<file path="config.mk">
export PLATFORM = asap7
export DESIGN_NAME = usb_tx_serializer
export DESIGN_NICKNAME = d
export VERILOG_FILES = /design/src/rtl/usb_pkg.sv /design/src/rtl/usb_nrzi_stuffer.sv /design/src/rtl/usb_tx_serializer.sv
export SDC_FILE = /design/constraint.sdc
export NUM_CORES = 1
export LEC_CHECK = 0
export ABC_AREA = 1
export BUFFER_PORTS_ARGS = -buffer_cell BUFx2_ASAP7_75t_R
export CORE_MARGIN = 1
export CORE_UTILIZATION = 55
export CORNER = BC
export CTS_BUF_LIST = BUFx16f_ASAP7_75t_R
export DETAILED_ROUTE_END_ITERATION = 10
export PLACE_DENSITY = 0.85
export SLEW_MARGIN = 20
export SYNTH_ARGS = -nofsm -noshare
export SYNTH_HDL_FRONTEND = slang
export SYNTH_SLANG_ARGS = --single-unit
</file>
<file path="constraint.sdc">
# times in ps, capacitances in fF
create_clock -name clk -period 325 [get_ports clk]
set_input_delay 81.25 -clock clk [delete_from_list [all_inputs] [get_ports clk]]
set_output_delay 81.25 -clock clk [all_outputs]
set_load 1 [all_outputs]
</file>
<file path="src/rtl/usb_pkg.sv">
// Shared USB transmit definitions: line states, SYNC/EOP framing constants
// and the serializer state encoding.
package usb_pkg;

    // Line states as {dp, dm}
    localparam logic [1:0] LINE_J   = 2'b10;
    localparam logic [1:0] LINE_K   = 2'b01;
    localparam logic [1:0] LINE_SE0 = 2'b00;

    localparam logic [7:0]  SYNC_PATTERN = 8'h80;
    localparam int unsigned EOP_SE0_BITS = 2;

    typedef enum logic [2:0] {
        IDLE    = 3'd0,
        SYNC    = 3'd1,
        DATA    = 3'd2,
        EOP_SE0 = 3'd3,
        EOP_J   = 3'd4
    } tx_state_t;

    // NRZI level 1 is idle J, level 0 is K.
    function automatic logic [1:0] nrzi_line(input logic level);
        return level ? LINE_J : LINE_K;
    endfunction

endpackage

</file>
<file path="src/rtl/usb_nrzi_stuffer.sv">
// NRZI encoder with bit stuffing: owns the consecutive-ones counter and the
// line level register. Disabled means idle (J level, count cleared).
module usb_nrzi_stuffer #(
    parameter int unsigned STUFF_LEN = 6
) (
    input  logic clk,
    input  logic rst,
    input  logic tx_bit,
    input  logic bit_strobe,
    input  logic enable,
    output logic level,
    output logic stall
);

    localparam int unsigned    CW        = $clog2(STUFF_LEN + 1);
    localparam logic [CW-1:0]  STUFF_MAX = CW'(STUFF_LEN);

    logic [CW-1:0] ones;

    // Next strobe inserts a stuffed 0 and ignores tx_bit.
    assign stall = (ones == STUFF_MAX);

    always_ff @(posedge clk or posedge rst) begin
        if (rst) begin
            level <= 1'b1;
            ones  <= '0;
        end else if (!enable) begin
            level <= 1'b1;
            ones  <= '0;
        end else if (bit_strobe) begin
            if (stall || !tx_bit) begin
                level <= ~level;
                ones  <= '0;
            end else begin
                ones <= ones + 1'b1;
            end
        end
    end

endmodule

</file>
<file path="src/rtl/usb_tx_serializer.sv">
// Full-speed USB transmit serializer: valid/ready byte input with a one-byte
// holding register, SYNC, NRZI + bit-stuffed data, EOP, transceiver enable.
module usb_tx_serializer
    import usb_pkg::*;
#(
    parameter int unsigned CLKS_PER_BIT = 4,
    parameter int unsigned STUFF_LEN    = 6
) (
    input  logic       clk,
    input  logic       rst,
    input  logic [7:0] tx_data,
    input  logic       tx_valid,
    input  logic       tx_last,
    output logic       tx_ready,
    output logic       usb_dp,
    output logic       usb_dm,
    output logic       usb_oe,
    output logic       tx_busy,
    output logic       tx_underrun
);

    localparam int unsigned       CNT_W    = $clog2(CLKS_PER_BIT);
    localparam logic [CNT_W-1:0]  CNT_LAST = CNT_W'(CLKS_PER_BIT - 1);
    localparam logic [1:0]        EOP_LAST = 2'(EOP_SE0_BITS - 1);

    tx_state_t        state;
    logic [CNT_W-1:0] cnt;
    logic [2:0]       sidx;
    logic [3:0]       bidx;
    logic [1:0]       eidx;
    logic [7:0]       shift;
    logic             shift_last;
    logic [7:0]       hold;
    logic             hold_valid;
    logic             hold_last;
    logic             last_seen;

    logic adv;
    logic accept;
    logic byte_done;
    logic underrun_now;
    logic emit;
    logic emit_bit;
    logic nrzi_en;
    logic level;
    logic stall;

    // adv marks the edge that ends the current bit time.
    assign adv          = (state != IDLE) && (cnt == CNT_LAST);
    assign byte_done    = (state == DATA) && (bidx == 4'd8);
    assign underrun_now = adv && byte_done && !shift_last && !hold_valid;
    assign accept       = tx_valid && tx_ready;

    // The underrun edge refuses input so a late byte cannot strand in the holding register.
    assign tx_ready = !rst && !hold_valid && !last_seen && !underrun_now &&
                      (state inside {IDLE, SYNC, DATA});

    assign nrzi_en = (state == SYNC) || (state == DATA) || ((state == IDLE) && accept);

    always_comb begin
        emit     = 1'b0;
        emit_bit = 1'b0;
        case (state)
            IDLE: begin
                emit     = accept;
                emit_bit = SYNC_PATTERN[0];
            end
            SYNC: begin
                emit     = adv;
                emit_bit = (sidx == 3'd7) ? hold[0] : SYNC_PATTERN[sidx + 3'd1];
            end
            DATA: begin
                if (adv) begin
                    if (byte_done && shift_last) begin
                        emit = stall;
                    end else if (underrun_now) begin
                        emit = 1'b0;
                    end else if (stall) begin
                        emit = 1'b1;
                    end else if (byte_done) begin
                        emit     = 1'b1;
                        emit_bit = hold[0];
                    end else begin
                        emit     = 1'b1;
                        emit_bit = shift[bidx[2:0]];
                    end
                end
            end
            default: begin
                emit     = 1'b0;
                emit_bit = 1'b0;
            end
        endcase
    end

    usb_nrzi_stuffer #(
        .STUFF_LEN (STUFF_LEN)
    ) u_nrzi (
        .clk        (clk),
        .rst        (rst),
        .tx_bit     (emit_bit),
        .bit_strobe (emit),
        .enable     (nrzi_en),
        .level      (level),
        .stall      (stall)
    );

    always_ff @(posedge clk or posedge rst) begin
        if (rst) begin
            state       <= IDLE;
            cnt         <= '0;
            sidx        <= '0;
            bidx        <= '0;
            eidx        <= '0;
            shift       <= '0;
            shift_last  <= 1'b0;
            hold        <= '0;
            hold_valid  <= 1'b0;
            hold_last   <= 1'b0;
            last_seen   <= 1'b0;
            tx_underrun <= 1'b0;
        end else begin
            tx_underrun <= 1'b0;

            if (state != IDLE) begin
                cnt <= adv ? '0 : cnt + 1'b1;
            end

            if (accept) begin
                hold       <= tx_data;
                hold_valid <= 1'b1;
                hold_last  <= tx_last;
                if (tx_last) begin
                    last_seen <= 1'b1;
                end
            end

            case (state)
                IDLE: begin
                    if (accept) begin
                        state <= SYNC;
                        cnt   <= '0;
                        sidx  <= '0;
                    end
                end
                SYNC: begin
                    if (adv) begin
                        if (sidx == 3'd7) begin
                            state      <= DATA;
                            shift      <= hold;
                            shift_last <= hold_last;
                            hold_valid <= 1'b0;
                            bidx       <= stall ? 4'd0 : 4'd1;
                        end else begin
                            sidx <= sidx + 3'd1;
                        end
                    end
                end
                DATA: begin
                    if (adv) begin
                        if (byte_done && shift_last) begin
                            // A pending stuff bit goes out before EOP.
                            if (!stall) begin
                                state <= EOP_SE0;
                                eidx  <= '0;
                            end
                        end else if (underrun_now) begin
                            tx_underrun <= 1'b1;
                            state       <= EOP_SE0;
                            eidx        <= '0;
                        end else if (stall) begin
                            bidx <= bidx;
                        end else if (byte_done) begin
                            shift      <= hold;
                            shift_last <= hold_last;
                            hold_valid <= 1'b0;
                            bidx       <= 4'd1;
                        end else begin
                            bidx <= bidx + 4'd1;
                        end
                    end
                end
                EOP_SE0: begin
                    if (adv) begin
                        if (eidx == EOP_LAST) begin
                            state <= EOP_J;
                        end else begin
                            eidx <= eidx + 2'd1;
                        end
                    end
                end
                EOP_J: begin
                    if (adv) begin
                        state      <= IDLE;
                        last_seen  <= 1'b0;
                        shift_last <= 1'b0;
                    end
                end
                default: state <= IDLE;
            endcase
        end
    end

    always_comb begin
        case (state)
            IDLE:       {usb_dp, usb_dm} = LINE_J;
            SYNC, DATA: {usb_dp, usb_dm} = nrzi_line(level);
            EOP_SE0:    {usb_dp, usb_dm} = LINE_SE0;
            default:    {usb_dp, usb_dm} = LINE_J;
        endcase
    end

    assign usb_oe  = (state != IDLE);
    assign tx_busy = (state != IDLE);

endmodule

</file>
Yosys cells after proc, flatten, opt, wreduce, memory -nomap -nowiden
Memory sizes are Yosys's and may differ from the RTL's.
Index checks and enable logic that the tools add are counted.
{ "totals": {"ramBits": 0, "input_bits": 12, "output_inout_bits": 6, "latch_bits": 0, "mem_count": 1, "rom_bits": 8, "wordCells": 177, "regBits": 39} }
{ "memory_table": {"columns": ["name", "words", "word_bits", "read_ports", "rd_clocked_by_memory_dff", "write_ports", "line", "source"], "rows": [
  ["(name not given)", 8, 1, 1, 0, 0, "usb_tx_serializer.sv:70", "emit_bit = (sidx == 3'd7) ? hold[0] : SYNC_PATTERN[sidx + 3'd1];"]
]} }
{ "op_classes": {"muxes": 92, "n_addsub": 5, "bitwise_logic": 1, "n_div": 0, "multipliers": 0, "n_eq_ne": 26, "shift": 0, "reduce_logical": 36, "magnitude_cmp": 2} }
{ "op_table": {"columns": ["op", "count"], "rows": [
  ["$mux W8", 7],
  ["$mux W3", 16],
  ["$mux W1", 40],
  ["$mux W4", 7],
  ["$ne A2 B2 Y1 const B", 14],
  ["$mux W2", 11],
  ["$reduce_and A9 Y1", 2],
  ["$pmux W8 S2", 1],
  ["$pmux W3 S5", 1],
  ["$logic_and A1 B1 Y1", 12],
  ["$eq A3 B3 Y1 const B", 3],
  ["$reduce_bool A3 Y1", 3],
  ["$lt A3 B4 Y1 const B", 2],
  ["$pmux W4 S2", 1],
  ["$reduce_and A8 Y1", 1],
  ["$reduce_and A7 Y1", 1],
  ["$add A3 B1 Y3 const B", 2],
  ["$eq A3 B2 Y1 const B", 2],
  ["$logic_not A1 Y1", 6],
  ["$pmux W1 S2", 3],
  ["$pmux W1 S3", 2],
  ["$pmux W3 S2", 1],
  ["$reduce_and A6 Y1", 1],
  ["$reduce_bool A2 Y1", 3],
  ["17 further kinds", 20]
]} }

Depth between registers and ports, before layout
Gate-level depths: netlist of run 1.
{ "logic_depth": {"depth_word": 16, "ltp_mapped": 12} }

Cells and area by module
Synthesis of run 1 repeated with hierarchy kept, for this count alone.
{ "unflattened": {"hier_cells": 304, "hier_area_um2": 40.139} }
{ "modules_own_cells": {"columns": ["mod", "area_per_inst_um2", "n_inst", "seq_area_each_um2", "cells_each"], "rows": [
  ["usb_tx_serializer", 35.677, 1, 13.268, 270],
  ["usb_nrzi_stuffer", 4.461, 1, 1.516, 34]
]} }

Least setup slack after synthesis of run 1
OpenSTA, ideal clock, no wires.
{ "synth_timing": {"path_kind": "reg2reg", "start": "register state[2]", "end": "register shift[0]", "stages_incl_launch_ff": 11, "period_less_slack_ps": 241.3, "arrival_ps": 226.6, "setup_time_ps": 14.7, "n_path_buf": 1, "path_slack_ps": 83.7, "cell_sequence": "DFFASRHQNx1 > NAND2x1 > NOR2x2 > NAND2x2 > OA21x2 > NAND2x1 > NOR2x1 > NAND2x1 > BUFx3 > NAND2x1 > OA21x2"} }
{ "synth_via": {"elab_chain_len": 7} }
{ "synth_rtl": {"columns": ["element", "line", "source"], "rows": [
  ["from (decl)", "usb_tx_serializer.sv:26", "tx_state_t state;"],
  ["from (signal assigned)", "usb_tx_serializer.sv:110", "state <= IDLE;"],
  ["from (signal assigned)", "usb_tx_serializer.sv:141", "state <= SYNC;"],
  ["from (signal assigned)", "usb_tx_serializer.sv:149", "state <= DATA;"],
  ["$eq A3 B2 Y1 or $reduce_bool A3 Y1 (tied branches)", "usb_tx_serializer.sv:50, usb_tx_serializer.sv:138, usb_tx_serializer.sv:49", null],
  ["$logic_and A1 B1 Y1, on equally long branches", "usb_tx_serializer.sv:50, usb_tx_serializer.sv:49", null],
  ["$logic_and A1 B1 Y1 (3 in series)", "usb_tx_serializer.sv:51", "assign underrun_now = adv && byte_done && !shift_last && !hold_valid;"],
  ["$ne A2 B2 Y1 (no source line)", null, null],
  ["$reduce_and A8 Y1 (no source line)", null, null],
  ["to (signal assigned)", "usb_tx_serializer.sv:150", "shift <= hold;"],
  ["to (signal assigned)", "usb_tx_serializer.sv:174", "shift <= hold;"],
  ["to (decl)", "usb_tx_serializer.sv:31", "logic [7:0] shift;"]
]} }
Several ways; a longest one is shown, not always the timed one.
A chain may end at the register's enable or synchronous reset.

Worst setup path after layout of run 1
{ "layout_timing": {"start": "register state[0]", "end": "output usb_dp"} }
{ "layout_via": {"elab_chain_len": 3} }
{ "layout_rtl": {"columns": ["element", "line", "source"], "rows": [
  ["$eq A3 B1 Y1 or $eq A3 B2 Y1 (tied branches)", "usb_tx_serializer.sv:205", "case (state)"],
  ["$reduce_or A2 Y1", "usb_tx_serializer.sv:205", null],
  ["$pmux W1 S2 (*)", "usb_tx_serializer.sv:205", null],
  ["to (decl)", "usb_tx_serializer.sv:15", "output logic usb_dp,"]
]} }
Every way passes the cells marked *; elsewhere a longest branch is shown, timed or not.

==> results.cfg, run 1 <==
[hold_path]
hold_depth = 1
min_path_type = flip-flop to flip-flop
hold_end = eidx[1]$_DFFE_PP0P_
worstHoldStart = eidx[1]$_DFFE_PP0P_

[cells_and_area]
final_layout_size_suffix_gt1_frac = 0.216
area_growth_pct = 15.9
layout.nets = 354
n_antenna_cell = 0
utilization = 0.655
design_area_um2 = 43.8
seq_area_um2 = 14.8
stdcell_count = 403
fillers = 322
multi_input_area_um2 = 20.2

[setup_path]
cp_cell_sequence = INVx1 > NAND2x1 > NAND2x1 > INVx1 > OA21x2 > BUFx2
start_kind = flip-flop
critical_path.top_delay_family = flip-flops
cp.required_ps = 244
cp_max_fo = 7
ff2ff_path_depth = 9
crit_buf_inv = 3
worstPathArrival_ps = 217
timing.rr.start = state[0]$_DFFE_PP0P_
path_class = flip-flop to output port
r2r_setup_slack_ps = 53
cp_slowest_cell = DFFASRHQNx1
r2r-end = shift[0]$_DFFE_PP0P_
slowest_delay_ps = 60
cp-end-kind = output port

[clock_tree]
cts_root_buffer = BUFx16f
cts_setup_buffers = 0
clk_latency_ps = 32
holdBufCountCts = 0
cts-resized-gates = 0
cts.path.max_buffers = 2
numCtsBuffers = 5
h-tree-depth = 2
clk_transition_reported_paths_ps = 9
clock-sinks = 39
cts_tree = done

[pwr]
pwr-share-clk = 0.188
vdd_ir_drop_max_uv = 6980
switchingPower_mw = 0.553
power_frac_comb = 0.520
internal_power_mw = 0.674
powerDensity_nw_per_um2 = 28000
power.sequential.fraction = 0.292
total_power_mw = 1.23
swShare = 0.451
power_leakage_nw = 21.8

[floorplanning]
die_w_um = 10.3
fp.dieH_um = 10.3
die-area_um2 = 106
rows = 30
io_pins = 18
start_util = 0.565
core-area_um2 = 66.9

[sta]
finalClockSkew_ps = 3.11
tightest_slew_ps = 95.8
maxSlewHeadroom = 0.701
slew_viol_final = 0
rsz0062_at_grt = false
hold_ws_ps = 38.6
hold_viol = 0
setup_viol = 0
period_share = 0.917
timing.setup.tns_ps = 0
timing.fmax_mhz = 3350
final.setup.worst_slack_ps = 26.9
period_minus_slack_ps = 298

[synth]
synth-seq-cells = 39
seq_area_frac_synth = 0.391
synth_top_area_frac = 0.391
yosysMostFrequentCell = DFFASRHQNx1
ys.flop_type = DFFASRHQNx1
synth_area_um2 = 37.8
synth_cell_types = 27
synth_top_area_cell = DFFASRHQNx1
yosysWarnings = 1
synth_async_sr_flop_share = 1.00
netlist_instances = 285
ys_top_cells_by_count = DFFASRHQNx1, NOR2x1, INVx1
syn_avg_cell_area_um2 = 0.133
synth_area_leaders = DFFASRHQNx1, NOR2x1, NAND2x1, AO21x1, OAI21x1

[grt]
grt_busiest_layer = M2
first_global_vias = 2389
grtUsagem2 = 0.172
overflow = 0
m3_usage = 0.163
grtUsageTotal = 0.0778
grt_pass1_wl_mm = 1.09
grt_max_degree = 40
m4_usage = 0.0221

[place]
place_hpwl_um = 472
gp_congestion = 0.537
io_buffers = 17
post-place-ws_ps = 65.0
dp_cells = 395
place_area_um2 = 42.0

[route]
vias = 2541
drt_iter0_markers = 32
wl_um = 634
drc = 0
routedWlPerCell_um = 1.57
ant_nets = 0
via_per_inst = 6.31
first_pass_iters = 3

[flow_run]
max-cap-violations = 0

[run_status]
status = complete, no violations
## registers in the layout, summed over array words and instances, names as in the netlist
name          cells
last_seen         1
shift             8
hold_valid        1
hold              8
state             3
eidx              2
shift_last        1
sidx              3
u_nrzi.ones       3
tx_underrun       1
hold_last         1
bidx              4
u_nrzi.level      1
cnt               2
## power by group through the flow
| stage | registers, mW | logic (mW) | clock network, mW |
|---|---|---|---|
| 6_report | 0.358 | 0.639 | 0.231 |
| 5_1_grt | 0.363 | 0.666 | 0.237 |
| 4_1_cts | 0.358 | 0.637 | 0.231 |
| 3_5_place_dp | 0.360 | 0.632 | 0 |
| 3_3_place_gp | 0.358 | 0.625 | 0 |
| 2_1_floorplan | 0.338 | 0.599 | 0 |
## cell families after synthesis
kind of cell,Yosys count,synth area share
AND/OR/NAND/NOR,116,0.311
other,1,0.00116
AO/OA/AOI/OAI,75,0.211
flip-flops,39,0.391
XOR/XNOR,3,0.0127
buffers and inverters,51,0.0732
## routing by layer
metal	up-vias	wire, um	share of wire
M5	0	12	0.019
M4	13	59	0.093
M1	980	-	-
M3	142	332	0.52
M7	-	0	0
M6	0	0	0
M2	1406	229	0.36
## cell usage in the layout, fill, tap and decap left out, types with 6 or more instances in the layout
master,count
DFFASRHQNx1,39
NOR2x1,38
NAND2x1,35
AND2x2,7
NAND2x2,9
AND3x1,8
OAI21x1,21
NOR2x2,6
TIEHIx1,39
AO21x1,28
INVx1,37
BUFx2,17
OA21x2,13
AOI21x1,7
## cell type report
| class | instances | area share |
|---|---|---|
| well taps | 60 | 0.0399 |
| repair buffers | 20 | 0.0343 |
| clock buffers | 5 | 0.0366 |
| multi-input cells | 194 | 0.461 |
| tie cells | 39 | 0.0389 |
| clock inverters | 3 | 0.00632 |
| inverters | 43 | 0.0456 |
| flip-flops and latches | 39 | 0.337 |
## worst max path at each step
| stage | startpoint | endpoint | cells past startpoint |
|---|---|---|---|
| floorplan | state[2]$_DFFE_PP0P_ | shift[0]$_DFFE_PP0P_ | 10 |
| global placement | state[0]$_DFFE_PP0P_ | usb_dp | 6 |
| detailed placement | state[0]$_DFFE_PP0P_ | usb_dp | 6 |
| CTS | state[0]$_DFFE_PP0P_ | usb_dp | 6 |
| global route | state[0]$_DFFE_PP0P_ | usb_dp | 6 |
| finish | state[0]$_DFFE_PP0P_ | usb_dp | 6 |
No activity file was read; power rests on OpenSTA's default activity.
==> inputs of run 2 (changes only) <==
- CORE_ASPECT_RATIO: unset -> 0.8
==> run 2 against run 1 <==
Maximum frequency shrank 1.1%. Worst setup slack lost 3.3 ps. Sequential cell count is the same. Routed wire length shrank 3.6%. Final cell count shrank 1.7%. Non-clock buffer count shrank 1. Critical path type unchanged. Critical endpoint unchanged. Highest routed layer unchanged.
==> results.cfg, run 2 (same netlist as run 1, synthesis figures left out) <==
[setup_path]
cp_max_fo = 7
crit_buf_inv = 3
cp_slowest_cell = DFFASRHQNx1
cp-end-kind = output port
start_kind = flip-flop
cp.required_ps = 244
worstPathArrival_ps = 220
path_class = flip-flop to output port
slowest_delay_ps = 61
critical_path.top_delay_family = flip-flops
cp_cell_sequence = INVx1 > NAND2x1 > NAND2x1 > INVx1 > OA21x2 > BUFx2

[route]
wl_um = 611
drc = 0
first_pass_iters = 4
ant_nets = 0
vias = 2480
drt_iter0_markers = 76
via_per_inst = 6.26
routedWlPerCell_um = 1.54

[cells_and_area]
n_antenna_cell = 0
multi_input_area_um2 = 20.2
seq_area_um2 = 14.8
final_cell_mix = DFFASRHQNx1, TIEHIx1, NOR2x1, INVx1, NAND2x1
layout.nets = 353
fillers = 342
area_growth_pct = 15.2
design_area_um2 = 43.6
final_layout_size_suffix_gt1_frac = 0.213
reg_top3 = hold x8, shift x8, bidx x4

[pwr]
vdd_ir_drop_max_uv = 7620
power_leakage_nw = 21.7
powerDensity_nw_per_um2 = 28000
total_power_mw = 1.22

[sta]
period_minus_slack_ps = 301
rsz0062_at_grt = false
timing.setup.tns_ps = 0
period_share = 0.928
final.setup.worst_slack_ps = 23.5
maxSlewHeadroom = 0.717
hold_viol = 0
slew_viol_final = 0
finalClockSkew_ps = 3.02
tightest_slew_ps = 90.6
setup_viol = 0
timing.fmax_mhz = 3320
hold_ws_ps = 38.6

[clock_tree]
holdBufCountCts = 0
cts_tree = done
clk_latency_ps = 32
cts-resized-gates = 0
clk_transition_reported_paths_ps = 10
cts_setup_buffers = 0
cts.path.max_buffers = 2
clock-sinks = 39
numCtsBuffers = 5
h-tree-depth = 2
cts_root_buffer = BUFx16f

[flow_run]
max-cap-violations = 0

[grt]
first_global_vias = 2317
grtUsageTotal = 0.0759
grt_max_degree = 29
overflow = 0
grt_pass1_wl_mm = 1.03

[hold_path]
min_path_type = flip-flop to flip-flop

[floorplanning]
io_pins = 18
core-area_um2 = 67.3
fp.dieH_um = 9.42
die-area_um2 = 106
die_w_um = 11.3
start_util = 0.562
rows = 27

[place]
post-place-ws_ps = 62.3
place_area_um2 = 41.7
io_buffers = 17
place_hpwl_um = 483
gp_congestion = 0.563

[run_status]
status = complete, no violations
## run 2: final cells by class
cell class                 count  share of cell area
sequential                    39               0.339
tap                           54              0.0361
tie                           39              0.0391
timing repair buffer          19              0.0325
multi-input combinational    194               0.464
inverter                      43              0.0458
clock buffer                   5              0.0368
clock inverter                 3             0.00636
## run 2: final timing paths
check                                        to                 start  cells after the start  slack (ps)
max                                      usb_dp  state[0]$_DFFE_PP0P_                      6          24
min reg2reg                 eidx[1]$_DFFE_PP0P_   eidx[1]$_DFFE_PP0P_                      1          39
max reg2reg                shift[0]$_DFFE_PP0P_  state[0]$_DFFE_PP0P_                      9          59
min in group asynchronous   bidx[0]$_DFFE_PP0P_                   rst                      2          70
max in group asynchronous  shift[0]$_DFFE_PP0P_                   rst                      3         185
min                         eidx[1]$_DFFE_PP0P_   eidx[1]$_DFFE_PP0P_                      1          39
## run 2: power by group
part | switching (mW) | internal, mW
Combinational | 0.374 | 0.252
Sequential | 0.0900 | 0.273
Clock | 0.0825 | 0.146
## run 2: per-layer routing
layer / routed length [um] / track usage / vias up
M6: 0 / 0 / 0
M4: 61 / 0.0221 / 17
M5: 14 / 0.0169 / 0
M2: 250 / 0.192 / 1350
M1: - / - / 978
M3: 284 / 0.141 / 135
M7: 0 / 0 / -
## run 2: metrics by stage
step	cells	util
floorplan	323	-
global placement	388	0.619
detailed placement	388	0.619
CTS	396	0.647
global route	396	0.647
finish	396	0.647
==> inputs of run 3 (changes only) <==
==> constraint.sdc (replaced) <==
# times in ps, capacitances in fF
create_clock -name clk -period 325 [get_ports clk]
set_input_delay 65 -clock clk [delete_from_list [all_inputs] [get_ports clk]]
set_output_delay 65 -clock clk [all_outputs]
set_load 1 [all_outputs]
==> run 3 against run 2 <==
Routed wire length is 2.8% higher. Maximum frequency up 6.8%. Die area did not move. Hold slack worse by 0.54 ps. Total power increased by 0.21%. Clock-buffer cell count did not move. Core utilization unchanged. Critical path depth did not move. Via count increased by 1.0%. Combinational power barely moved. First-iteration DRC count rose by 12%.
==> results.cfg, run 3 (same netlist as run 1, synthesis figures left out) <==
[clock_tree]
cts.path.max_buffers = 2
clk_latency_ps = 33
h-tree-depth = 2
cts_tree = done
clk_transition_reported_paths_ps = 9
cts_root_buffer = BUFx16f
numCtsBuffers = 5
cts_setup_buffers = 0
cts-resized-gates = 0
holdBufCountCts = 0
clock-sinks = 39

[hold_path]
hold_end = eidx[1]$_DFFE_PP0P_
min_path_type = flip-flop to flip-flop
worstHoldStart = eidx[1]$_DFFE_PP0P_
hold_depth = 1

[sta]
rsz0062_at_grt = false
finalClockSkew_ps = 3.40
slew_viol_final = 0
timing.fmax_mhz = 3540
setup_viol = 0
maxSlewHeadroom = 0.679
period_share = 0.868
hold_viol = 0
tightest_slew_ps = 103
period_minus_slack_ps = 282
timing.setup.tns_ps = 0
final.setup.worst_slack_ps = 42.8
hold_ws_ps = 38.0

[place]
place_hpwl_um = 487
gp_congestion = 0.564
post-place-ws_ps = 63.3
io_buffers = 17

[pwr]
power_leakage_nw = 21.7
vdd_ir_drop_max_uv = 6460
powerDensity_nw_per_um2 = 28000

[floorplanning]
fp.dieH_um = 9.42
start_util = 0.562
io_pins = 18
core-area_um2 = 67.3
rows = 27
die_w_um = 11.3
die-area_um2 = 106

[setup_path]
critical_path.top_delay_family = flip-flops
slowest_delay_ps = 60
timing.rr.start = bidx[0]$_DFFE_PP0P_
cp_slowest_cell = DFFASRHQNx1
path_class = flip-flop to output port
worstPathArrival_ps = 217
ff2ff_path_depth = 9
start_kind = flip-flop
cp_max_fo = 7
crit_buf_inv = 3
r2r_setup_slack_ps = 57
r2r-end = shift[0]$_DFFE_PP0P_
cp_cell_sequence = INVx1 > NAND2x1 > NAND2x1 > INVx1 > OA21x2 > BUFx2
cp.required_ps = 260
cp-end-kind = output port

[cells_and_area]
final_cell_mix = DFFASRHQNx1, TIEHIx1, NOR2x1, INVx1, NAND2x1
utilization = 0.647
area_growth_pct = 15.2
final_layout_size_suffix_gt1_frac = 0.213
n_antenna_cell = 0
reg_top3 = hold x8, shift x8, bidx x4
layout.nets = 353

[grt]
grt_pass1_wl_mm = 1.06
grtUsageTotal = 0.0791
overflow = 0
grt_max_degree = 25
first_global_vias = 2309

[route]
drt_iter0_markers = 85
ant_nets = 0
first_pass_iters = 4
routedWlPerCell_um = 1.59
via_per_inst = 6.33
drc = 0
vias = 2505
wl_um = 628

[flow_run]
max-cap-violations = 0

[run_status]
status = complete, no violations
## run 3: cell counts in the layout (fill, tap and decap cells not counted)
Identical to the previous run, type by type.
## run 3: per-stage QoR
| stage | cell area [um2] | std cells | power, mW |
|---|---|---|---|
| finish | 43.6 | 396 | 1.22 |
| global route | 43.6 | 396 | 1.26 |
| CTS | 43.6 | 396 | 1.22 |
| detailed placement | 41.7 | 388 | 0.988 |
| global placement | 41.7 | 388 | 0.980 |
| floorplan | 39.5 | 323 | 0.937 |
## run 3: cell type report
type | count | area (um2)
Fill cell | 335 | 23.7
Multi-Input combinational cell | 194 | 20.2
Sequential cell | 39 | 14.8
Inverter | 43 | 2.00
Tie cell | 39 | 1.71
Clock buffer | 5 | 1.60
Tap cell | 54 | 1.57
Timing Repair Buffer | 19 | 1.41
Clock inverter | 3 | 0.277
## run 3: worst max path at each step
| stage | from | end | slack [ps] | cells after the start |
|---|---|---|---|---|
| finish | state[0]$_DFFE_PP0P_ | usb_dp | 43 | 6 |
| global route | state[0]$_DFFE_PP0P_ | usb_dp | 36 | 6 |
| CTS | state[0]$_DFFE_PP0P_ | usb_dp | 45 | 6 |
| detailed placement | bidx[0]$_DFFE_PP0P_ | shift[0]$_DFFE_PP0P_ | 63 | 9 |
| global placement | bidx[0]$_DFFE_PP0P_ | shift[0]$_DFFE_PP0P_ | 70 | 9 |
| floorplan | state[2]$_DFFE_PP0P_ | shift[0]$_DFFE_PP0P_ | 84 | 10 |
## run 3: power breakdown
| group | total [mW] | internal (mW) | switching [mW] |
|---|---|---|---|
| Combinational | 0.627 | 0.252 | 0.375 |
| Clock | 0.231 | 0.146 | 0.0849 |
| Sequential | 0.362 | 0.273 | 0.0894 |
| Total | 1.22 | 0.672 | 0.549 |
## run 3: metal layers
metal  global-route usage  wire, um  up-vias
M5                 0.0165        10        0
M7                      0         0        -
M3                  0.147       299      154
M1                      -         -      978
M2                  0.194       245     1361
M4                 0.0294        72       12
M6                      0         0        0
